This design was run with modified .lib files in place of the original ASAP7 PDK's. Gate delays, capacitances and power were changed (see the excerpt below), so these are not the results of the original ASAP7. The PDK's .lef, .gds and wire RC files are unchanged.

--- src/rtl/mem_arbiter.sv ---
// Shares one single-port, fixed-latency memory between the fetch (read-only) and data requesters.
// Read done MEM_LAT+2 cycles after grant, write done after 2; a waiting port sees stall until its done.
module mem_arbiter #(
    parameter int MEM_LAT = 4,
    parameter int AW      = 16,
    parameter int DW      = 16
) (
    input  logic          clk,
    input  logic          rst,
    input  logic          if_req,
    input  logic [AW-1:0] if_addr,
    output logic [DW-1:0] if_rdata,
    output logic          if_done,
    output logic          if_stall,
    input  logic          dm_req,
    input  logic          dm_wr,
    input  logic [AW-1:0] dm_addr,
    input  logic [DW-1:0] dm_wdata,
    output logic [DW-1:0] dm_rdata,
    output logic          dm_done,
    output logic          dm_stall,
    output logic          mem_en,
    output logic          mem_wr,
    output logic [AW-1:0] mem_addr,
    output logic [DW-1:0] mem_wdata,
    input  logic [DW-1:0] mem_rdata,
    output logic          busy,
    output logic          err
);
    typedef enum logic [1:0] {IDLE, ACCESS, WAIT, DONE} state_t;

    state_t        state;
    logic [3:0]    cnt;
    logic          owner_dm;
    logic          last_dm;
    logic          lat_wr;
    logic          grant_dm;
    logic [AW-1:0] grant_addr;

    // A tie goes to whichever port did not win the previous grant
    assign grant_dm   = dm_req & (~if_req | ~last_dm);
    assign grant_addr = grant_dm ? dm_addr : if_addr;

    assign if_stall = if_req & ~if_done;
    assign dm_stall = dm_req & ~dm_done;
    assign busy     = (state != IDLE);

    always_ff @(posedge clk) begin
        if (!rst) begin
            state     <= IDLE;
            cnt       <= '0;
            owner_dm  <= 1'b0;
            last_dm   <= 1'b0;
            lat_wr    <= 1'b0;
            if_rdata  <= '0;
            dm_rdata  <= '0;
            if_done   <= 1'b0;
            dm_done   <= 1'b0;
            mem_en    <= 1'b0;
            mem_wr    <= 1'b0;
            mem_addr  <= '0;
            mem_wdata <= '0;
            err       <= 1'b0;
        end else begin
            mem_en  <= 1'b0;
            mem_wr  <= 1'b0;
            err     <= 1'b0;
            if_done <= 1'b0;
            dm_done <= 1'b0;
            case (state)
                IDLE: begin
                    if (if_req || dm_req) begin
                        owner_dm  <= grant_dm;
                        last_dm   <= grant_dm;
                        lat_wr    <= grant_dm & dm_wr;
                        mem_addr  <= grant_addr;
                        mem_wdata <= dm_wdata;
                        mem_en    <= 1'b1;
                        mem_wr    <= grant_dm & dm_wr;
                        err       <= grant_addr[0];
                        state     <= ACCESS;
                    end
                end
                ACCESS: begin
                    if (lat_wr) begin
                        dm_done <= 1'b1;
                        state   <= DONE;
                    end else begin
                        cnt   <= 4'(MEM_LAT - 1);
                        state <= WAIT;
                    end
                end
                WAIT: begin
                    if (cnt != 4'd0) begin
                        cnt <= cnt - 4'd1;
                    end else begin
                        // Data is valid exactly this cycle; capture it so it is visible with done
                        if (owner_dm) begin
                            dm_rdata <= mem_rdata;
                            dm_done  <= 1'b1;
                        end else begin
                            if_rdata <= mem_rdata;
                            if_done  <= 1'b1;
                        end
                        state <= DONE;
                    end
                end
                DONE: state <= IDLE;
                default: state <= IDLE;
            endcase
        end
    end
endmodule

--- config.mk ---
export PLATFORM = asap7
export DESIGN_NAME = mem_arbiter
export DESIGN_NICKNAME = d
export VERILOG_FILES = /design/src/rtl/mem_arbiter.sv
export SDC_FILE = /design/constraint.sdc
export NUM_CORES = 1
export LEC_CHECK = 0
export BUFFER_PORTS_ARGS = -buffer_cell BUFx3_ASAP7_75t_R
export CORE_MARGIN = 2
export CORE_UTILIZATION = 56
export CORNER = TC
export DETAILED_ROUTE_END_ITERATION = 8
export PLACE_DENSITY = 0.89
export SETUP_SLACK_MARGIN = 30.0
export SYNTH_ARGS = -nofsm -noshare
export SYNTH_HDL_FRONTEND = slang
export SYNTH_SLANG_ARGS = --single-unit
export TC_NLDM_LIB_FILES = /design/modified/asap7sc7p5t_AO_RVT_TT_nldm_211120.lib /design/modified/asap7sc7p5t_INVBUF_RVT_TT_nldm_220122.lib /design/modified/asap7sc7p5t_OA_RVT_TT_nldm_211120.lib /design/modified/asap7sc7p5t_SIMPLE_RVT_TT_nldm_211120.lib /design/modified/asap7sc7p5t_SEQ_RVT_TT_nldm_220123.lib
--- constraint.sdc ---
# times in ps, capacitances in fF
create_clock -name clk -period 300 [get_ports clk]
set_clock_uncertainty 5 [all_clocks]
set_input_delay 30 -clock clk [delete_from_list [all_inputs] [get_ports clk]]
set_output_delay 30 -clock clk [all_outputs]
set_load 1 [all_outputs]
--- asap7_excerpts/config.mk ---
# Some lines of asap7/config.mk
# The design's config.mk overrides what is set with ?=.
export DONT_USE_CELLS          = *x1p*_ASAP7* *xp*_ASAP7*
export DONT_USE_CELLS          += SDF* ICG*
export PLACE_DENSITY ?= 0.60
export MIN_ROUTING_LAYER       ?= M2
export MIN_CLK_ROUTING_LAYER   ?= M4
export MAX_ROUTING_LAYER       ?= M7
--- asap7_excerpts/tech.lef ---
# Some lines of asap7/lef/asap7_tech_1x_201209.lef
LAYER M1
  TYPE ROUTING ;
  DIRECTION VERTICAL ;
  PITCH 0.036 ;
  WIDTH 0.018 ;
END M1
LAYER M2
  TYPE ROUTING ;
  DIRECTION HORIZONTAL ;
  WIDTH 0.018 ;
  PITCH 0.045 0.036 ;
END M2
LAYER M3
  TYPE ROUTING ;
  DIRECTION VERTICAL ;
  PITCH 0.036 ;
  WIDTH 0.018 ;
END M3
LAYER M4
  TYPE ROUTING ;
  DIRECTION HORIZONTAL ;
  PITCH 0.048 ;
  WIDTH 0.024 ;
END M4
LAYER M5
  TYPE ROUTING ;
  DIRECTION VERTICAL ;
  PITCH 0.048 ;
  WIDTH 0.024 ;
END M5
LAYER M6
  TYPE ROUTING ;
  DIRECTION HORIZONTAL ;
  PITCH 0.064 ;
  WIDTH 0.032 ;
END M6
LAYER M7
  TYPE ROUTING ;
  DIRECTION VERTICAL ;
  PITCH 0.064 ;
  WIDTH 0.032 ;
  TYPE ROUTING ;
  DIRECTION VERTICAL ;
END M7
# Some lines of asap7/lef/asap7sc7p5t_28_R_1x_220121a.lef
SITE asap7sc7p5t
  CLASS CORE ;
  SIZE 0.054 BY 0.270 ;
END asap7sc7p5t
--- asap7_excerpts/setRC.tcl ---
# Some lines of asap7/setRC.tcl
# Resistance in kohm and capacitance in fF, per um of wire. Final timing uses extracted values instead.
set_layer_rc -layer M2 -resistance 4.62311E-02 -capacitance 1.84542E-01
set_layer_rc -layer M3 -resistance 3.63251E-02 -capacitance 1.53955E-01
set_layer_rc -layer M4 -resistance 2.03083E-02 -capacitance 1.89434E-01
set_layer_rc -layer M5 -resistance 1.93005E-02 -capacitance 1.71593E-01
set_layer_rc -layer M6 -resistance 1.18619E-02 -capacitance 1.76146E-01
set_layer_rc -layer M7 -resistance 1.25311E-02 -capacitance 1.47030E-01
set_wire_rc -signal -resistance 3.23151E-02 -capacitance 1.73323E-01
set_wire_rc -clock -resistance 5.13971E-02 -capacitance 1.44549E-01
--- asap7_excerpts/modified/cells.lib ---
/* Modified .lib (not the original ASAP7 values) */
/* Excerpt of the modified library that the flow read. It holds, for a selection of cell families,
   the type with the most instances after synthesis (run 1). Some cells of the worst setup path
   after layout (run 1) are included. Some of that path's arcs have their delay table, with only the
   index points near the path's slews and loads. Of an arc's conditions, only those that set its
   delay on the path are kept. Further tables are examples, with their first few index points only.
   Units and nominal conditions, the same in each file, are given once. Everything else is left out.
   */
/* /design/modified/asap7sc7p5t_AO_RVT_TT_nldm_211120.lib (modified) */
library (asap7sc7p5t_AO_RVT_TT_nldm_211120) {
  delay_model : table_lookup;
  capacitive_load_unit (1,ff);
  leakage_power_unit : "1pW";
  time_unit : "1ps";
  voltage_unit : "1V";
  nom_voltage : 0.7;
  lu_table_template (delay_template_7x7_x1) {
    variable_1 : input_net_transition;
    variable_2 : total_output_net_capacitance;
  }
  cell (AO21x1_ASAP7_75t_R) {
    area : 0.08748;
    leakage_power () {
      value : 152.88;
    }
    pin (Y) {
      direction : output;
      function : "(A1 * A2) + (B)";
      timing () {
        related_pin : "A1";
        timing_sense : positive_unate;
        timing_type : combinational;
        cell_rise (delay_template_7x7_x1) {
          index_1 ("5, 10, 20");
          index_2 ("0.72, 1.44");
          values ( \
            "14.6408, 17.5144", \
            "15.6136, 18.4858", \
            "17.4006, 20.2759" \
          );
        }
      }
    }
    pin (A1) {
      direction : input;
      capacitance : 0.611627;
    }
    pin (A2) {
      direction : input;
      capacitance : 0.627022;
    }
    pin (B) {
      direction : input;
      capacitance : 0.627811;
    }
  }
}
/* /design/modified/asap7sc7p5t_INVBUF_RVT_TT_nldm_220122.lib (modified) */
library (asap7sc7p5t_INVBUF_RVT_TT_nldm_211120) {
  lu_table_template (delay_template_7x7_x1) {
    variable_1 : input_net_transition;
    variable_2 : total_output_net_capacitance;
  }
  power_lut_template (power_template_7x7_x1) {
    variable_1 : input_transition_time;
    variable_2 : total_output_net_capacitance;
  }
  cell (BUFx3_ASAP7_75t_R) {
    area : 0.08748;
    pin (Y) {
      direction : output;
      function : "A";
      timing () {
        related_pin : "A";
        timing_sense : positive_unate;
        timing_type : combinational;
        cell_fall (delay_template_7x7_x1) {
          index_1 ("20, 40");
          index_2 ("11.52, 23.04, 46.08");
          values ( \
            "28.2704, 38.6727, 59.21", \
            "33.7145, 44.0187, 64.5211" \
          );
        }
      }
    }
    pin (A) {
      direction : input;
      capacitance : 0.610702;
    }
  }
  cell (BUFx6f_ASAP7_75t_R) {
    area : 0.1458;
    leakage_power () {
      value : 491.126;
    }
    pin (Y) {
      direction : output;
      function : "A";
      internal_power () {
        related_pin : "A";
        rise_power (power_template_7x7_x1) {
          index_1 ("5, 10");
          index_2 ("2.88, 5.76, 11.52");
          values ( \
            "0.460661, 0.481529, 0.502341", \
            "0.451178, 0.470547, 0.491601" \
          );
        }
      }
    }
    pin (A) {
      direction : input;
      capacitance : 1.16678;
    }
  }
  cell (INVx1_ASAP7_75t_R) {
    area : 0.04374;
    leakage_power () {
      value : 36.3227;
    }
    pin (Y) {
      direction : output;
      function : "!A";
    }
    pin (A) {
      direction : input;
      capacitance : 0.725316;
    }
  }
  cell (INVx4_ASAP7_75t_R) {
    area : 0.08748;
    pin (Y) {
      direction : output;
      function : "!A";
      timing () {
        related_pin : "A";
        timing_sense : negative_unate;
        timing_type : combinational;
        cell_fall (delay_template_7x7_x1) {
          index_1 ("40, 80");
          index_2 ("2.88, 5.76");
          values ( \
            "11.4188, 15.6645", \
            "14.865, 20.7416" \
          );
        }
      }
    }
    pin (A) {
      direction : input;
      capacitance : 2.73365;
    }
  }
}
/* /design/modified/asap7sc7p5t_OA_RVT_TT_nldm_211120.lib (modified) */
library (asap7sc7p5t_OA_RVT_TT_nldm_211120) {
  lu_table_template (delay_template_7x7_x1) {
    variable_1 : input_net_transition;
    variable_2 : total_output_net_capacitance;
  }
  power_lut_template (power_template_7x7_x1) {
    variable_1 : input_transition_time;
    variable_2 : total_output_net_capacitance;
  }
  cell (OA211x2_ASAP7_75t_R) {
    area : 0.11664;
    leakage_power () {
      value : 109.328;
    }
    pin (Y) {
      direction : output;
      function : "(A1 * B * C) + (A2 * B * C)";
      timing () {
        related_pin : "B";
        timing_sense : positive_unate;
        timing_type : combinational;
        when : "(A1 * !A2 * C)";
        cell_rise (delay_template_7x7_x1) {
          index_1 ("10, 20");
          index_2 ("1.44, 2.88");
          values ( \
            "24.7804, 28.4254", \
            "26.8852, 30.5284" \
          );
        }
      }
      internal_power () {
        related_pin : "C";
        when : "(!A1 * A2 * B)";
        rise_power (power_template_7x7_x1) {
          index_1 ("5, 10");
          index_2 ("1.44, 2.88");
          values ( \
            "0.145961, 0.150755", \
            "0.144432, 0.149334" \
          );
        }
      }
    }
    pin (A1) {
      direction : input;
      capacitance : 0.453926;
    }
    pin (A2) {
      direction : input;
      capacitance : 0.480724;
    }
    pin (B) {
      direction : input;
      capacitance : 0.366245;
    }
    pin (C) {
      direction : input;
      capacitance : 0.376142;
    }
  }
}
/* /design/modified/asap7sc7p5t_SIMPLE_RVT_TT_nldm_211120.lib (modified) */
library (asap7sc7p5t_SIMPLE_RVT_TT_nldm_211120) {
  lu_table_template (delay_template_7x7_x1) {
    variable_1 : input_net_transition;
    variable_2 : total_output_net_capacitance;
  }
  cell (AND2x2_ASAP7_75t_R) {
    area : 0.08748;
    leakage_power () {
      value : 196.22;
    }
    pin (Y) {
      direction : output;
      function : "(A * B)";
      timing () {
        related_pin : "A";
        timing_sense : positive_unate;
        timing_type : combinational;
        cell_rise (delay_template_7x7_x1) {
          index_1 ("5, 10, 20");
          index_2 ("1.44, 2.88");
          values ( \
            "14.3238, 16.9651", \
            "15.2166, 17.85", \
            "16.9183, 19.5471" \
          );
        }
      }
    }
    pin (A) {
      direction : input;
      capacitance : 0.478493;
    }
    pin (B) {
      direction : input;
      capacitance : 0.521059;
    }
  }
  cell (NAND2x1_ASAP7_75t_R) {
    area : 0.08748;
    leakage_power () {
      value : 105.833;
    }
    pin (Y) {
      direction : output;
      function : "(!A) + (!B)";
      timing () {
        related_pin : "B";
        timing_sense : negative_unate;
        timing_type : combinational;
        cell_rise (delay_template_7x7_x1) {
          index_1 ("40, 80");
          index_2 ("0.72, 1.44, 2.88");
          values ( \
            "12.9764, 16.434, 21.8169", \
            "17.6315, 22.4084, 29.7008" \
          );
        }
      }
    }
    pin (A) {
      direction : input;
      capacitance : 1.01989;
    }
    pin (B) {
      direction : input;
      capacitance : 1.02004;
    }
  }
  cell (NOR2x1_ASAP7_75t_R) {
    area : 0.08748;
    leakage_power () {
      value : 75.4978;
    }
    pin (Y) {
      direction : output;
      function : "(!A * !B)";
      timing () {
        related_pin : "A";
        timing_sense : negative_unate;
        timing_type : combinational;
        cell_rise (delay_template_7x7_x1) {
          index_1 ("5, 10, 20");
          index_2 ("0.72, 1.44, 2.88");
          values ( \
            "6.07748, 7.91469, 11.534", \
            "7.06208, 8.91379, 12.5519", \
            "8.62534, 10.6858, 14.3435" \
          );
        }
      }
    }
    pin (A) {
      direction : input;
      capacitance : 1.43194;
    }
    pin (B) {
      direction : input;
      capacitance : 1.45457;
    }
  }
  cell (OR2x2_ASAP7_75t_R) {
    area : 0.08748;
    leakage_power () {
      value : 151.688;
    }
    pin (Y) {
      direction : output;
      function : "(A) + (B)";
    }
    pin (A) {
      direction : input;
      capacitance : 0.542187;
    }
    pin (B) {
      direction : input;
      capacitance : 0.557217;
    }
  }
  cell (OR5x1_ASAP7_75t_R) {
    area : 0.11664;
    pin (Y) {
      direction : output;
      function : "(A) + (B) + (C) + (D) + (E)";
      timing () {
        related_pin : "D";
        timing_sense : positive_unate;
        timing_type : combinational;
        cell_fall (delay_template_7x7_x1) {
          index_1 ("10, 20");
          index_2 ("1.44, 2.88");
          values ( \
            "48.8585, 55.8948", \
            "50.8014, 57.862" \
          );
        }
      }
    }
    pin (A) {
      direction : input;
      capacitance : 0.552827;
    }
    pin (B) {
      direction : input;
      capacitance : 0.502544;
    }
    pin (C) {
      direction : input;
      capacitance : 0.500766;
    }
    pin (D) {
      direction : input;
      capacitance : 0.501441;
    }
    pin (E) {
      direction : input;
      capacitance : 0.54136;
    }
  }
}
/* /design/modified/asap7sc7p5t_SEQ_RVT_TT_nldm_220123.lib (modified) */
library (asap7sc7p5t_SEQ_RVT_TT_nldm_220123) {
  lu_table_template (delay_template_7x7) {
    variable_1 : input_net_transition;
    variable_2 : total_output_net_capacitance;
  }
  power_lut_template (passive_power_template_7x1) {
    variable_1 : input_transition_time;
  }
  cell (DFFHQNx1_ASAP7_75t_R) {
    area : 0.2916;
    leakage_power () {
      value : 280.279;
    }
    pin (QN) {
      direction : output;
      function : "IQN";
      timing () {
        related_pin : "CLK";
        timing_sense : non_unate;
        timing_type : rising_edge;
        cell_rise (delay_template_7x7) {
          index_1 ("20, 40");
          index_2 ("5.76, 11.52");
          values ( \
            "52.2556, 68.0908", \
            "55.8766, 71.7208" \
          );
        }
      }
    }
    pin (CLK) {
      direction : input;
      capacitance : 0.579178;
      internal_power () {
        when : "(!D * !QN)";
        fall_power (passive_power_template_7x1) {
          index_1 ("5, 10, 20");
          values ( \
            "0.436116, 0.433508, 0.429025" \
          );
        }
      }
    }
    pin (D) {
      direction : input;
      capacitance : 0.681763;
    }
    ff (IQN,IQNN) {
      clocked_on : "CLK";
      next_state : "!D";
    }
  }
}
(results with the modified .lib)
# [Cells and area after synthesis (run 1), for the excerpt's cell types]
[synth_cell_usage] lib_cell="DFFHQNx1" n=77 area_um2=22.453
[synth_cell_usage] lib_cell="INVx1" n=77 area_um2=3.368
[synth_cell_usage] lib_cell="OA211x2" n=61 area_um2=7.115
[synth_cell_usage] lib_cell="BUFx6f" n=32 area_um2=4.666
[synth_cell_usage] lib_cell="NAND2x1" n=28 area_um2=2.449
[synth_cell_usage] lib_cell="AO21x1" n=17 area_um2=1.487
[synth_cell_usage] lib_cell="OR2x2" n=16 area_um2=1.400
[synth_cell_usage] lib_cell="AND2x2" n=10 area_um2=0.875
[synth_cell_usage] lib_cell="BUFx3" n=9 area_um2=0.787
[synth_cell_usage] lib_cell="OR5x1" n=2 area_um2=0.233
[synth_cell_usage] lib_cell="NOR2x1" n=2 area_um2=0.175
[synth_cell_usage] lib_cell="INVx4" n=1 area_um2=0.087
[synth_cell_usage] lib_cell="other types (13)" n=100 area_um2=9.987
[synth_cell_usage] lib_cell="total" n=432 area_um2=55.083

# [Worst setup path after layout (run 1), arc by arc]
# Loads are pin plus wire capacitance. Wire resistance can move a delay away from a plain table lookup.
[layout_path_start] kind="reg2reg" launch_clock_arrival_ps=54.7
[layout_path_arcs] lib_cell="DFFHQNx1" arc="CLK -> QN" edge_in_out="rise -> rise" input_wire_delay_ps=0.0 in_slew_ps=40.0 load_cap_fF=7.67 arc_delay_ps=60.9
[layout_path_arcs] lib_cell="INVx4" arc="A -> Y" edge_in_out="rise -> fall" input_wire_delay_ps=0.6 in_slew_ps=53.3 load_cap_fF=4.57 arc_delay_ps=15.2
[layout_path_arcs] lib_cell="OR5x1" arc="D -> Y" edge_in_out="fall -> fall" input_wire_delay_ps=0.4 in_slew_ps=18.6 load_cap_fF=2.80 arc_delay_ps=57.1
[layout_path_arcs] lib_cell="BUFx3" arc="A -> Y" edge_in_out="fall -> fall" input_wire_delay_ps=0.2 in_slew_ps=30.7 load_cap_fF=26.46 arc_delay_ps=38.2
[layout_path_arcs] lib_cell="NAND2x1" arc="B -> Y" edge_in_out="fall -> rise" input_wire_delay_ps=10.7 in_slew_ps=67.4 load_cap_fF=0.50 arc_delay_ps=14.8
[layout_path_arcs] lib_cell="OA211x2" arc="B -> Y" edge_in_out="rise -> rise" input_wire_delay_ps=0.0 in_slew_ps=15.6 load_cap_fF=0.71 arc_delay_ps=24.1
[layout_capture] arrival_time_ps=277.0 required_ps=340.9 setup_slack_ps=64.0

(results with the modified .lib)
==> results.txt, run 1 <==
status -> finished, final reports clean
placed cell area -> 61.4 sq um
Die Area -> 194 sq um
first-pass GRT wire length -> 1870 um
Register-to-Register Path Depth -> 5
final worst-path cycle share -> 0.787
M2 wire length -> 445 um
reg2reg setup slack -> 64 ps
count of buffers added by post-CTS timing repair for setup -> 0
average cell area after synthesis -> 0.128 sq um
combined area of all synthesized cells -> 55.1 sq um
net count of the finished layout -> 609
ant diodes -> 0
Worst slew margin -> 0.518
Residual DRC -> 0
detailed-routed wire length on M4 -> 199 um
Crit Path Max Fanout -> 31
routed wire length per instance -> 1.95 um
height of the die -> 13.9 um
TritonCTS clock tree -> built
core utilization of the finished layout -> 0.691
cell count after synthesis -> 432
number of top-level design ports -> 141
first-pass iteration count of the detailed router -> 3
GRT Util Overall -> 0.0733
fill cell instance count of the final layout -> 467
vias in the first global route -> 3711
maximum number of pins on one net before global-route repair -> 75
total overflow reported by the global router -> 0
maximum ir drop on the vdd rail -> 4810 uV
max-capacitance violation count -> 0
Least-Margin Pin Slew -> 154 ps
Die Wd -> 13.9 um
final-report setup violation count -> 0
crit start category -> flop
worst hold path type -> input port to flop
Vias/cell -> 6.32
routed wl M3 -> 498 um
number of library cell types mapped by synthesis -> 25
number of nets with antenna violations after routing -> 0
flop and latch count out of synthesis -> 77
area inside the core boundary -> 95.5 sq um
final weighted congestion in routability-driven placement -> 0.533
total vias in the final route -> 3900
Seq/Total Area, Yosys -> 0.408
Worst R2R Start -> state[0]$_SDFFE_PN0P_
total leakage power -> 70.7 nW
register clock-pin slew on the reported worst setup and hold paths -> 40 ps
arrival time of data at the critical path endpoint -> 277 ps
CTS sink count -> 77
DRT iter0 DRCs -> 140
wire length after detailed routing -> 1210 um
final hold viol count -> 0
Fmax achieved -> 4240 MHz
Post-Syn Nets -> 501
worst setup path category -> flop to flop
worst hold path startpoint -> if_addr[8]
Row Count -> 36
synth-to-layout area growth -> 19.9%
Reg-to-Reg End -> if_rdata[14]$_SDFFE_PN0P_
clock period minus final worst setup slack -> 236 ps
fraction of final layout cells sized beyond drive strength 1 -> 0.598
Hold Path End -> mem_addr[8]$_SDFFE_PN0P_
count of cells along the worst hold path -> 3
Detail Placement HPWL -> 912 um
insertion delay of the later-clocked pin in the worst-skew pair -> 55 ps
Final Instance Area -> 66.0 sq um
Root Buffer -> BUFx2_ASAP7_75t_R
count of final max-slew check failures -> 0
CTS buffer count -> 9
setup repair after global routing missed its margin -> no
critical path data required time -> 341 ps
buffer depth of the longest clock path -> 2
count of buffers inserted at the top-level ports -> 140
starting utilization of the core area -> 0.577
total power divided by cell area -> 11500 nW/um^2
Yosys warning count -> 1
Worst setup EP type -> flop
setup TNS -> 0 ps
H-tree lvl count -> 3
-- cells in the mapped netlist --
cell type,instances,share of area
AND2x2_ASAP7_75t_R,10,0.016
BUFx2_ASAP7_75t_R,29,0.038
AND3x1_ASAP7_75t_R,4,0.0064
INVx1_ASAP7_75t_R,77,0.061
BUFx3_ASAP7_75t_R,9,0.014
DFFHQNx1_ASAP7_75t_R,77,0.41
BUFx6f_ASAP7_75t_R,32,0.085
OR4x1_ASAP7_75t_R,1,0.0019
NAND2x1_ASAP7_75t_R,28,0.044
NAND3x2_ASAP7_75t_R,1,0.0053
BUFx12f_ASAP7_75t_R,3,0.014
OAI21x1_ASAP7_75t_R,2,0.0042
AND5x1_ASAP7_75t_R,1,0.0021
AND4x1_ASAP7_75t_R,2,0.0037
INVx2_ASAP7_75t_R,1,0.0011
INVx4_ASAP7_75t_R,1,0.0016
OR2x2_ASAP7_75t_R,16,0.025
NAND3x1_ASAP7_75t_R,1,0.0029
OA21x2_ASAP7_75t_R,50,0.093
AO21x1_ASAP7_75t_R,17,0.027
AO32x1_ASAP7_75t_R,1,0.0021
OR5x1_ASAP7_75t_R,2,0.0042
OR3x1_ASAP7_75t_R,4,0.0064
OA211x2_ASAP7_75t_R,61,0.13
NOR2x1_ASAP7_75t_R,2,0.0032
-- report_power, final --
group / switching [W] / internal [W]
sequential: 0.0000178 / 0.000264
clock: 0.000128 / 0.000160
combinational: 0.0000868 / 0.000101
total: 0.000233 / 0.000524
-- cell families after synthesis --
| logic type | Yosys count | synth area share |
|---|---|---|
| AOI/OAI and AO/OA | 131 | 0.255 |
| and+or+nand+nor | 72 | 0.122 |
| DFF | 77 | 0.408 |
| buffers and inverters | 152 | 0.215 |
-- worst max-delay path by stage --
stage / start / endpoint / slack (ps) / depth (start not counted)
2_1_floorplan: cnt[0]$_SDFFE_PN0P_ / dm_rdata[10]$_SDFFE_PN0P_ / 103 / 8
3_3_place_gp: state[0]$_SDFFE_PN0P_ / if_rdata[4]$_SDFFE_PN0P_ / 76 / 5
3_5_place_dp: state[0]$_SDFFE_PN0P_ / if_rdata[10]$_SDFFE_PN0P_ / 71 / 5
4_1_cts: state[0]$_SDFFE_PN0P_ / if_rdata[10]$_SDFFE_PN0P_ / 67 / 5
5_1_grt: state[0]$_SDFFE_PN0P_ / if_rdata[2]$_SDFFE_PN0P_ / 57 / 5
6_report: state[0]$_SDFFE_PN0P_ / if_rdata[14]$_SDFFE_PN0P_ / 64 / 5
-- stage by stage --
step / power, W / setup WS, ps / hold WS, ps / instances
finish: 0.000757 / 64.0 / 4.68 / 617
global route: 0.000781 / 56.8 / 0.565 / 617
CTS: 0.000759 / 67.4 / 0.200 / 608
global placement: 0.000471 / 76.4 / 44.6 / 575
detailed placement: 0.000475 / 71.2 / 45.1 / 575
floorplan: 0.000439 / 103 / 40.1 / 432
-- flip-flops by register name (all words and copies together) (netlist names) --
register and flops:
dm_done 1, mem_en 1, state 2, last_dm 1, lat_wr 1, dm_rdata 16
if_rdata 16, mem_wr 1, mem_wdata 16, if_done 1, err 1, cnt 4
mem_addr 16
-- worst max-delay path, stage by stage (launching register included) --
cell and delay, ps:
DFFHQNx1_ASAP7_75t_R 61, INVx4_ASAP7_75t_R 15, OR5x1_ASAP7_75t_R 57, BUFx3_ASAP7_75t_R 38, NAND2x1_ASAP7_75t_R 15, OA211x2_ASAP7_75t_R 24
-- final cells by class --
cell class / instances / area (sq um) / area share
clock buffers: 14 / 2.55 / 0.0386
clock inverters: 2 / 0.175 / 0.00265
inverters: 79 / 3.51 / 0.0532
multi-input cells: 203 / 20.8 / 0.314
flip-flops and latches: 77 / 22.5 / 0.340
well taps: 72 / 2.10 / 0.0318
repair buffers: 170 / 14.5 / 0.219
-- placed cells by master, fill, tap and decap left out, types with 4 or more instances in the layout --
cell type,netlist,final
NAND2x1_ASAP7_75t_R,28,28
OR2x2_ASAP7_75t_R,16,16
OA211x2_ASAP7_75t_R,61,61
DFFHQNx1_ASAP7_75t_R,77,77
AO21x1_ASAP7_75t_R,17,17
BUFx2_ASAP7_75t_R,29,35
AND3x1_ASAP7_75t_R,4,4
BUFx3_ASAP7_75t_R,9,144
OA21x2_ASAP7_75t_R,50,50
OR3x1_ASAP7_75t_R,4,4
INVx1_ASAP7_75t_R,77,77
BUFx24_ASAP7_75t_R,0,4
AND2x2_ASAP7_75t_R,10,10
-- metal layers --
layer / global-route usage / vias up / share of wire
M7: 0 / - / 0
M6: 0 / 0 / 0
M5: 0.0268 / 0 / 0.051
M4: 0.0628 / 64 / 0.17
M3: 0.127 / 263 / 0.41
M2: 0.147 / 1992 / 0.37
M1: - / 1581 / -
-- what timing repair did --
action | in CTS | in global routing
setup endpoints to repair | 0 | 0
endpoints found under the hold margin | 28 | 9
resized for setup | 0 | 0
hold buffers | 17 | 9
No activity file was read; power rests on OpenSTA's default activity.
==> inputs of run 2 (changes only) <==
--- a/config.mk
+++ b/config.mk
@@ -5,12 +5,13 @@
 export SDC_FILE = /design/constraint.sdc
 export NUM_CORES = 1
 export LEC_CHECK = 0
+export ABC_AREA = 1
 export BUFFER_PORTS_ARGS = -buffer_cell BUFx3_ASAP7_75t_R
 export CORE_MARGIN = 2
-export CORE_UTILIZATION = 56
+export CORE_UTILIZATION = 52
 export CORNER = TC
 export DETAILED_ROUTE_END_ITERATION = 8
-export PLACE_DENSITY = 0.89
+export PLACE_DENSITY = 0.84
 export SETUP_SLACK_MARGIN = 30.0
 export SYNTH_ARGS = -nofsm -noshare
 export SYNTH_HDL_FRONTEND = slang
==> constraint.sdc (replaced) <==
# times in ps, capacitances in fF
create_clock -name clk -period 230 [get_ports clk]
set_clock_uncertainty 5 [all_clocks]
set_input_delay 23 -clock clk [delete_from_list [all_inputs] [get_ports clk]]
set_output_delay 23 -clock clk [all_outputs]
set_load 1 [all_outputs]
(results with the modified .lib)
==> run 2 against run 1 <==
Worst setup slack got worse by 26 ps. Power rose by 38%. Critical path depth rose by 3. Die area increased by 5.5%. Maximum frequency is 23% higher. Global-route usage grew 0.84 points. Via count up 16%. Critical path type unchanged. Largest cell class is now multi-input gates. Count of clock-buffer cells in the layout is 1 higher. Flip-flop and latch count unchanged. First-iteration DRC count decreased by 61%.
==> results.txt, run 2 <==
setup TNS -> 0 ps (unchanged)
GRT M2 Usage -> 0.160 (was 0.147)
Least-Margin Pin Slew -> 134 ps (was 154 ps)
most common cell in the netlist -> INVx1_ASAP7_75t_R
CTS sink count -> 77 (unchanged)
cell count after synthesis -> 452 (was 432)
share of synthesized flip-flops with an asynchronous set or reset -> 0 (unchanged)
Total Power Consumption -> 0.00104 W (was 0.000757 W)
arrival time of data at the critical path endpoint -> 237 ps (was 277 ps)
total leakage power -> 83.4 nW (was 70.7 nW)
Crit Path Max Fanout -> 18 (was 31)
Worst slew margin -> 0.582 (was 0.518)
maximum ir drop on the vdd rail -> 7870 uV (was 4810 uV)
post-route non-filler standard cell count -> 787 (was 617)
largest cells by area after synthesis -> DFFHQNx1_ASAP7_75t_R (41%), NOR2x1_ASAP7_75t_R (14%), OAI21x1_ASAP7_75t_R (11%), AND2x2_ASAP7_75t_R (7.9%), INVx1_ASAP7_75t_R (7.4%) (was DFFHQNx1_ASAP7_75t_R (41%), OA211x2_ASAP7_75t_R (13%), OA21x2_ASAP7_75t_R (9.3%), BUFx6f_ASAP7_75t_R (8.5%), INVx1_ASAP7_75t_R (6.1%))
count of final max-slew check failures -> 0 (unchanged)
total vias in the final route -> 4512 (was 3900)
total overflow reported by the global router -> 0 (unchanged)
max-capacitance violation count -> 0 (unchanged)
vias in the first global route -> 4531 (was 3711)
Seq/Total Area, Yosys -> 0.407 (was 0.408)
number of nets with antenna violations after routing -> 0 (unchanged)
H-tree lvl count -> 3 (unchanged)
placed cell area -> 68.7 sq um (was 61.4 sq um)
Residual DRC -> 0 (unchanged)
GRT Util Overall -> 0.0817 (was 0.0733)
commonest cells after routing, fill and taps aside -> BUFx3_ASAP7_75t_R (147), BUFx2_ASAP7_75t_R (124), INVx1_ASAP7_75t_R (93), NOR2x1_ASAP7_75t_R (87), DFFHQNx1_ASAP7_75t_R (75) (was BUFx3_ASAP7_75t_R (144), INVx1_ASAP7_75t_R (77), DFFHQNx1_ASAP7_75t_R (77), OA211x2_ASAP7_75t_R (61), OA21x2_ASAP7_75t_R (50))
Worst setup EP type -> flop (unchanged)
first-pass iteration count of the detailed router -> 3 (unchanged)
Yosys warning count -> 1 (unchanged)
number of top-level design ports -> 141 (unchanged)
final-report setup violation count -> 0 (unchanged)
Final Instance Area -> 79.5 sq um (was 66.0 sq um)
Die Area -> 204 sq um (was 194 sq um)
final worst-path cycle share -> 0.836 (was 0.787)
count of buffers inserted at the top-level ports -> 140 (unchanged)
crit path cell chain -> NAND2x2 -> NOR2x2 -> BUFx3 -> OAI21x1 -> NOR2x1 -> BUFx2 -> NOR2x1 -> BUFx2 (was INVx4 -> OR5x1 -> BUFx3 -> NAND2x1 -> OA211x2)
combined area of all synthesized cells -> 55.1 sq um (about the same)
Vias/cell -> 5.73 (was 6.32)
core utilization of the finished layout -> 0.779 (was 0.691)
cell taking the most area after synthesis -> DFFHQNx1_ASAP7_75t_R (unchanged)
routed wire length per instance -> 1.73 um (was 1.95 um)
Detail Placement HPWL -> 965 um (was 912 um)
wire length after detailed routing -> 1360 um (was 1210 um)
setup repair after global routing missed its margin -> no (unchanged)
area inside the core boundary -> 102 sq um (was 95.5 sq um)
starting utilization of the core area -> 0.541 (was 0.577)
average cell area after synthesis -> 0.122 sq um (was 0.128 sq um)
crit start category -> flop (unchanged)
Row Count -> 37 (was 36)
clock period minus final worst setup slack -> 192 ps (was 236 ps)
commonest non-fill, non-tap cell in the layout -> BUFx3_ASAP7_75t_R (unchanged)
status -> finished, final reports clean (unchanged)
predominant post-synthesis flop cell -> DFFHQNx1_ASAP7_75t_R (unchanged)
synth-to-layout area growth -> 44.2% (was 19.9%)
first-pass GRT wire length -> 2190 um (was 1870 um)
maximum number of pins on one net before global-route repair -> 36 (was 75)
worst setup path category -> flop to flop (unchanged)
routing layer with the top usage in global route -> M2 (unchanged)
final weighted congestion in routability-driven placement -> 0.536 (was 0.533)
total power divided by cell area -> 13100 nW/um^2 (was 11500 nW/um^2)
height of the die -> 14.3 um (was 13.9 um)
TritonCTS clock tree -> built (unchanged)
number of library cell types mapped by synthesis -> 23 (was 25)
critical path data required time -> 274 ps (was 341 ps)
share of the synthesized area in the top cell type -> 0.407 (was 0.408)
net count of the finished layout -> 777 (was 609)
CTS buffer count -> 9 (unchanged)
Root Buffer -> BUFx2_ASAP7_75t_R (unchanged)
register clock-pin slew on the reported worst setup and hold paths -> 36 ps (was 40 ps)
Post-Syn Nets -> 521 (was 501)
buffer depth of the longest clock path -> 2 (unchanged)
fill cell instance count of the final layout -> 450 (was 467)
placed cell count -> 654 (was 575)
final hold viol count -> 0 (unchanged)
fraction of final layout cells sized beyond drive strength 1 -> 0.485 (was 0.598)
ant diodes -> 0 (unchanged)
global routing usage on M3 -> 0.159 (was 0.127)
worst hold path type -> input port to flop (unchanged)
Fmax achieved -> 5200 MHz (was 4240 MHz)
insertion delay of the later-clocked pin in the worst-skew pair -> 54 ps (was 55 ps)
DRT iter0 DRCs -> 54 (was 140)
M4 Use GR -> 0.0417 (was 0.0628)
flop and latch count out of synthesis -> 77 (unchanged)
Die Wd -> 14.3 um (was 13.9 um)
cell type of the slowest stage on the worst timing path -> DFFHQNx2_ASAP7_75t_R (was DFFHQNx1_ASAP7_75t_R)
worst stage delay on the critical path -> 55 ps (was 61 ps)
leading cell types by count after synthesis -> INVx1_ASAP7_75t_R (93), NOR2x1_ASAP7_75t_R (87), DFFHQNx1_ASAP7_75t_R (77), OAI21x1_ASAP7_75t_R (53), AND2x2_ASAP7_75t_R (50) (was DFFHQNx1_ASAP7_75t_R (77), INVx1_ASAP7_75t_R (77), OA211x2_ASAP7_75t_R (61), OA21x2_ASAP7_75t_R (50), BUFx6f_ASAP7_75t_R (32))
-- run 2: through the flow --
step | hold slack [ps] | setup slack [ps]
after global routing | 0.305 | 30.0
after detailed placement | 37.4 | 42.2
after floorplan | 24.6 | 48.5
after global placement | 37.4 | 45.8
final | 3.39 | 37.6
after CTS | 0.131 | 33.9
-- run 2: layout make-up --
class                      count  area [sq um]  area share
timing repair buffer         269          22.2       0.280
clock inverter                 1        0.0729    0.000917
multi-input combinational    256          26.2       0.330
tap                           74          2.16      0.0272
clock buffer                  15          2.11      0.0266
inverter                      95          4.18      0.0527
sequential                    77          22.5       0.283
-- run 2: cell families (layout without fill, tap and decap cells) --
family / after synthesis / after routing / synth area share
and+or+nand+nor: 161 / 161 / 0.266
xor gates and xnor gates: 2 / 2 / 0.00582
AOI/OAI and AO/OA: 93 / 93 / 0.205
DFF: 77 / 77 / 0.407
buffers and inverters: 119 / 380 / 0.116
-- run 2: worst max-delay path: cells and delay by family (launching register included) --
| family | cells | cell delay (ps) |
|---|---|---|
| AOI/OAI and AO/OA | 1 | 17 |
| buffers and inverters | 3 | 62 |
| DFF | 1 | 55 |
| and+or+nand+nor | 4 | 44 |
-- run 2: where the power goes --
part	internal (W)	leakage [nW]	switching [W]
registers	0.000347	21.1	0.0000288
clock network	0.000158	3.49	0.000159
logic	0.000159	58.8	0.000192
-- run 2: repair_timing --
action | in CTS | in global routing
setup buffers | 0 | 2
resized for setup | 0 | 3
hold buffers | 114 | 1
setup endpoints to repair | 0 | 17
hold endpoints to repair | 67 | 1
-- run 2: final timing paths --
| check | cells past startpoint | end | slack [ps] | from |
|---|---|---|---|---|
| worst min-delay path | 6 | mem_addr[5]$_SDFFE_PN0P_ | 3 | dm_addr[5] |
| worst min register to register | 1 | mem_wdata[10]$_SDFFE_PN0P_ | 37 | mem_wdata[10]$_SDFFE_PN0P_ |
| worst max-delay path | 8 | mem_addr[4]$_SDFFE_PN0P_ | 38 | state[1]$_SDFFE_PN0P_ |
| worst max register to register | 8 | mem_addr[4]$_SDFFE_PN0P_ | 38 | state[1]$_SDFFE_PN0P_ |
-- run 2: per-layer routing --
| layer | share of wire | vias to the layer above | wire length [um] |
|---|---|---|---|
| M7 | 0 | - | 0 |
| M6 | 0 | 0 | 0 |
| M5 | 0.071 | 2 | 96 |
| M4 | 0.12 | 88 | 167 |
| M3 | 0.46 | 255 | 625 |
| M2 | 0.35 | 2297 | 472 |
| M1 | - | 1870 | - |
==> inputs of run 3 (changes only) <==
==> constraint.sdc (replaced) <==
# times in ps, capacitances in fF
create_clock -name clk -period 190 [get_ports clk]
set_clock_uncertainty 5 [all_clocks]
set_input_delay 19 -clock clk [delete_from_list [all_inputs] [get_ports clk]]
set_output_delay 19 -clock clk [all_outputs]
set_load 1 [all_outputs]
(results with the modified .lib)
==> run 3 against run 2 <==
Sequential power rose by 21%. Via count up 9.4%. Critical path depth decreased by 2. First-iteration DRC count increased by 30%. Critical endpoint is now mem_wdata[6]$_SDFFE_PN0P_.
==> results.txt, run 3 (same netlist as run 2, synthesis figures left out) <==
worst hold path startpoint -> mem_rdata[7] (was dm_addr[5])
crit-path leading delay family -> flip-flops (was buffers and inverters)
maximum ir drop on the vdd rail -> 6520 uV (was 7870 uV)
CTS buffer count -> 9 (unchanged)
pre-CTS WS -> 9.65 ps (was 42.2 ps)
worst path buffer plus inverter count -> 2 (was 3)
count of final max-slew check failures -> 0 (unchanged)
number of top-level design ports -> 141 (unchanged)
CTS sink count -> 77 (unchanged)
Worst setup EP type -> flop (unchanged)
commonest non-fill, non-tap cell in the layout -> BUFx3_ASAP7_75t_R (unchanged)
reg2reg setup slack -> 17 ps (was 38 ps)
area inside the core boundary -> 102 sq um (unchanged)
Root Buffer -> BUFx2_ASAP7_75t_R (unchanged)
Hold Path End -> if_rdata[7]$_SDFFE_PN0P_ (was mem_addr[5]$_SDFFE_PN0P_)
commonest cells after routing, fill and taps aside -> BUFx3_ASAP7_75t_R (158), BUFx2_ASAP7_75t_R (157), INVx1_ASAP7_75t_R (93), NOR2x1_ASAP7_75t_R (75), DFFHQNx1_ASAP7_75t_R (74) (was BUFx3_ASAP7_75t_R (147), BUFx2_ASAP7_75t_R (124), INVx1_ASAP7_75t_R (93), NOR2x1_ASAP7_75t_R (87), DFFHQNx1_ASAP7_75t_R (75))
total overflow reported by the global router -> 0 (unchanged)
worst hold margin -> 3.65 ps (was 3.39 ps)
insertion delay of the later-clocked pin in the worst-skew pair -> 54 ps (about the same)
starting utilization of the core area -> 0.541 (unchanged)
fill cell instance count of the final layout -> 364 (was 450)
crit start category -> flop (unchanged)
register clock-pin slew on the reported worst setup and hold paths -> 36 ps (about the same)
Crit Path Max Fanout -> 8 (was 18)
vias in the first global route -> 4668 (was 4531)
Worst slew margin -> 0.722 (was 0.582)
status -> finished, final reports clean (unchanged)
clock period minus final worst setup slack -> 173 ps (was 192 ps)
cell type of the slowest stage on the worst timing path -> DFFHQNx2_ASAP7_75t_R (unchanged)
final weighted congestion in routability-driven placement -> 0.542 (was 0.536)
final hold viol count -> 0 (unchanged)
total vias in the final route -> 4936 (was 4512)
launch point of the worst path -> state[0]$_SDFFE_PN0P_ (was state[1]$_SDFFE_PN0P_)
first-pass iteration count of the detailed router -> 4 (was 3)
arrival time of data at the critical path endpoint -> 211 ps (was 237 ps)
Die Wd -> 14.3 um (unchanged)
final critical-path setup slack -> 17.3 ps (was 37.6 ps)
Row Count -> 37 (unchanged)
GRT Util Overall -> 0.0874 (was 0.0817)
DRT iter0 DRCs -> 70 (was 54)
final-report setup violation count -> 0 (unchanged)
critical path data required time -> 228 ps (was 274 ps)
Die Area -> 204 sq um (unchanged)
first-pass GRT wire length -> 2330 um (was 2190 um)
TritonCTS clock tree -> built (unchanged)
routed wire length per instance -> 1.96 um (was 1.73 um)
number of nets with antenna violations after routing -> 0 (unchanged)
Residual DRC -> 0 (unchanged)
max-capacitance violation count -> 0 (unchanged)
Reg-to-Reg End -> mem_wdata[6]$_SDFFE_PN0P_ (was mem_addr[4]$_SDFFE_PN0P_)
Worst R2R Start -> state[0]$_SDFFE_PN0P_ (was state[1]$_SDFFE_PN0P_)
worst setup path category -> flop to flop (unchanged)
net count of the finished layout -> 830 (was 777)
height of the die -> 14.3 um (unchanged)
synth-to-layout area growth -> 55.7% (was 44.2%)
buffer depth of the longest clock path -> 2 (unchanged)
crit path cell chain -> NAND2x2 -> NOR2x2 -> INVx5 -> BUFx16f -> NOR2x1 -> AOI211x1 (was NAND2x2 -> NOR2x2 -> BUFx3 -> OAI21x1 -> NOR2x1 -> BUFx2 -> NOR2x1 -> BUFx2)
Least-Margin Pin Slew -> 88.8 ps (was 134 ps)
final worst-path cycle share -> 0.909 (was 0.836)
H-tree lvl count -> 3 (unchanged)
count of buffers inserted at the top-level ports -> 140 (unchanged)
maximum number of pins on one net before global-route repair -> 36 (unchanged)
fraction of final layout cells sized beyond drive strength 1 -> 0.544 (was 0.485)
count of cells along the worst hold path -> 5 (was 6)
Register-to-Register Path Depth -> 6 (was 8)
total leakage power -> 92.8 nW (was 83.4 nW)
Total Power Consumption -> 0.00129 W (was 0.00104 W)
setup TNS -> 0 ps (unchanged)
Vias/cell -> 5.88 (was 5.73)
wire length after detailed routing -> 1650 um (was 1360 um)
Detail Placement HPWL -> 993 um (was 965 um)
setup repair after global routing missed its margin -> yes (was no)
worst hold path type -> input port to flop (unchanged)
Fmax achieved -> 5790 MHz (was 5200 MHz)
worst stage delay on the critical path -> 56 ps (was 55 ps)
total power divided by cell area -> 15100 nW/um^2 (was 13100 nW/um^2)
ant diodes -> 0 (unchanged)
run 3: through the flow:
step                area [sq um]   util  std cells
floorplan                   55.9      -        452
finish                      85.8  0.842        840
CTS                         82.0  0.804        813
global placement            69.3  0.680        656
detailed placement          69.3  0.680        656
global route                85.8  0.842        840
run 3: what timing repair did:
action	in CTS	in global routing
resized for setup	14	29
cloned	0	4
hold endpoints to repair	72	12
hold buffers	136	12
setup buffers	5	11
endpoints found under the setup margin	65	67
pin swaps	1	10
run 3: worst register-to-register path, delay by kind of cell, from the launching register on:
| family | cells | stage delay, ps |
|---|---|---|
| AO/OA/AOI/OAI | 1 | 14 |
| AND/OR/NAND/NOR | 3 | 47 |
| buffers and inverters | 2 | 41 |
| flip-flops | 1 | 56 |
run 3: layer usage:
metal | routed length (um) | vias up | part of all wire | track usage
M7 | 0 | - | 0 | 0
M6 | 0 | 0 | 0 | 0
M5 | 126 | 0 | 0.077 | 0.0457
M4 | 164 | 113 | 0.10 | 0.0375
M3 | 836 | 315 | 0.51 | 0.183
M2 | 518 | 2535 | 0.31 | 0.160
M1 | - | 1973 | - | -
run 3: layout make-up:
| class | instances | area, sq um | share of cell area |
|---|---|---|---|
| multi-input combinational | 256 | 27.5 | 0.320 |
| clock buffer | 13 | 1.53 | 0.0178 |
| inverter | 95 | 4.26 | 0.0496 |
| sequential | 77 | 22.5 | 0.262 |
| clock inverter | 3 | 0.219 | 0.00255 |
| tap | 74 | 2.16 | 0.0251 |
| timing repair buffer | 322 | 27.7 | 0.323 |
run 3: how the worst max path moves through the flow:
| stage | endpoint | slack [ps] | depth (start not counted) |
|---|---|---|---|
| 2_1_floorplan | mem_wdata[0]$_SDFFE_PN0P_ | 20 | 7 |
| 3_3_place_gp | dm_rdata[3]$_SDFFE_PN0P_ | 15 | 6 |
| 3_5_place_dp | dm_rdata[4]$_SDFFE_PN0P_ | 10 | 6 |
| 4_1_cts | dm_rdata[1]$_SDFFE_PN0P_ | 24 | 6 |
| 5_1_grt | mem_wdata[6]$_SDFFE_PN0P_ | 12 | 6 |
| 6_report | mem_wdata[6]$_SDFFE_PN0P_ | 17 | 6 |
run 3: power breakdown:
part	leakage [nW]	total (W)	internal, W	switching (W)
Combinational	69.1	0.000505	0.000235	0.000271
Clock	2.50	0.000331	0.000135	0.000196
Sequential	21.2	0.000456	0.000420	0.0000354
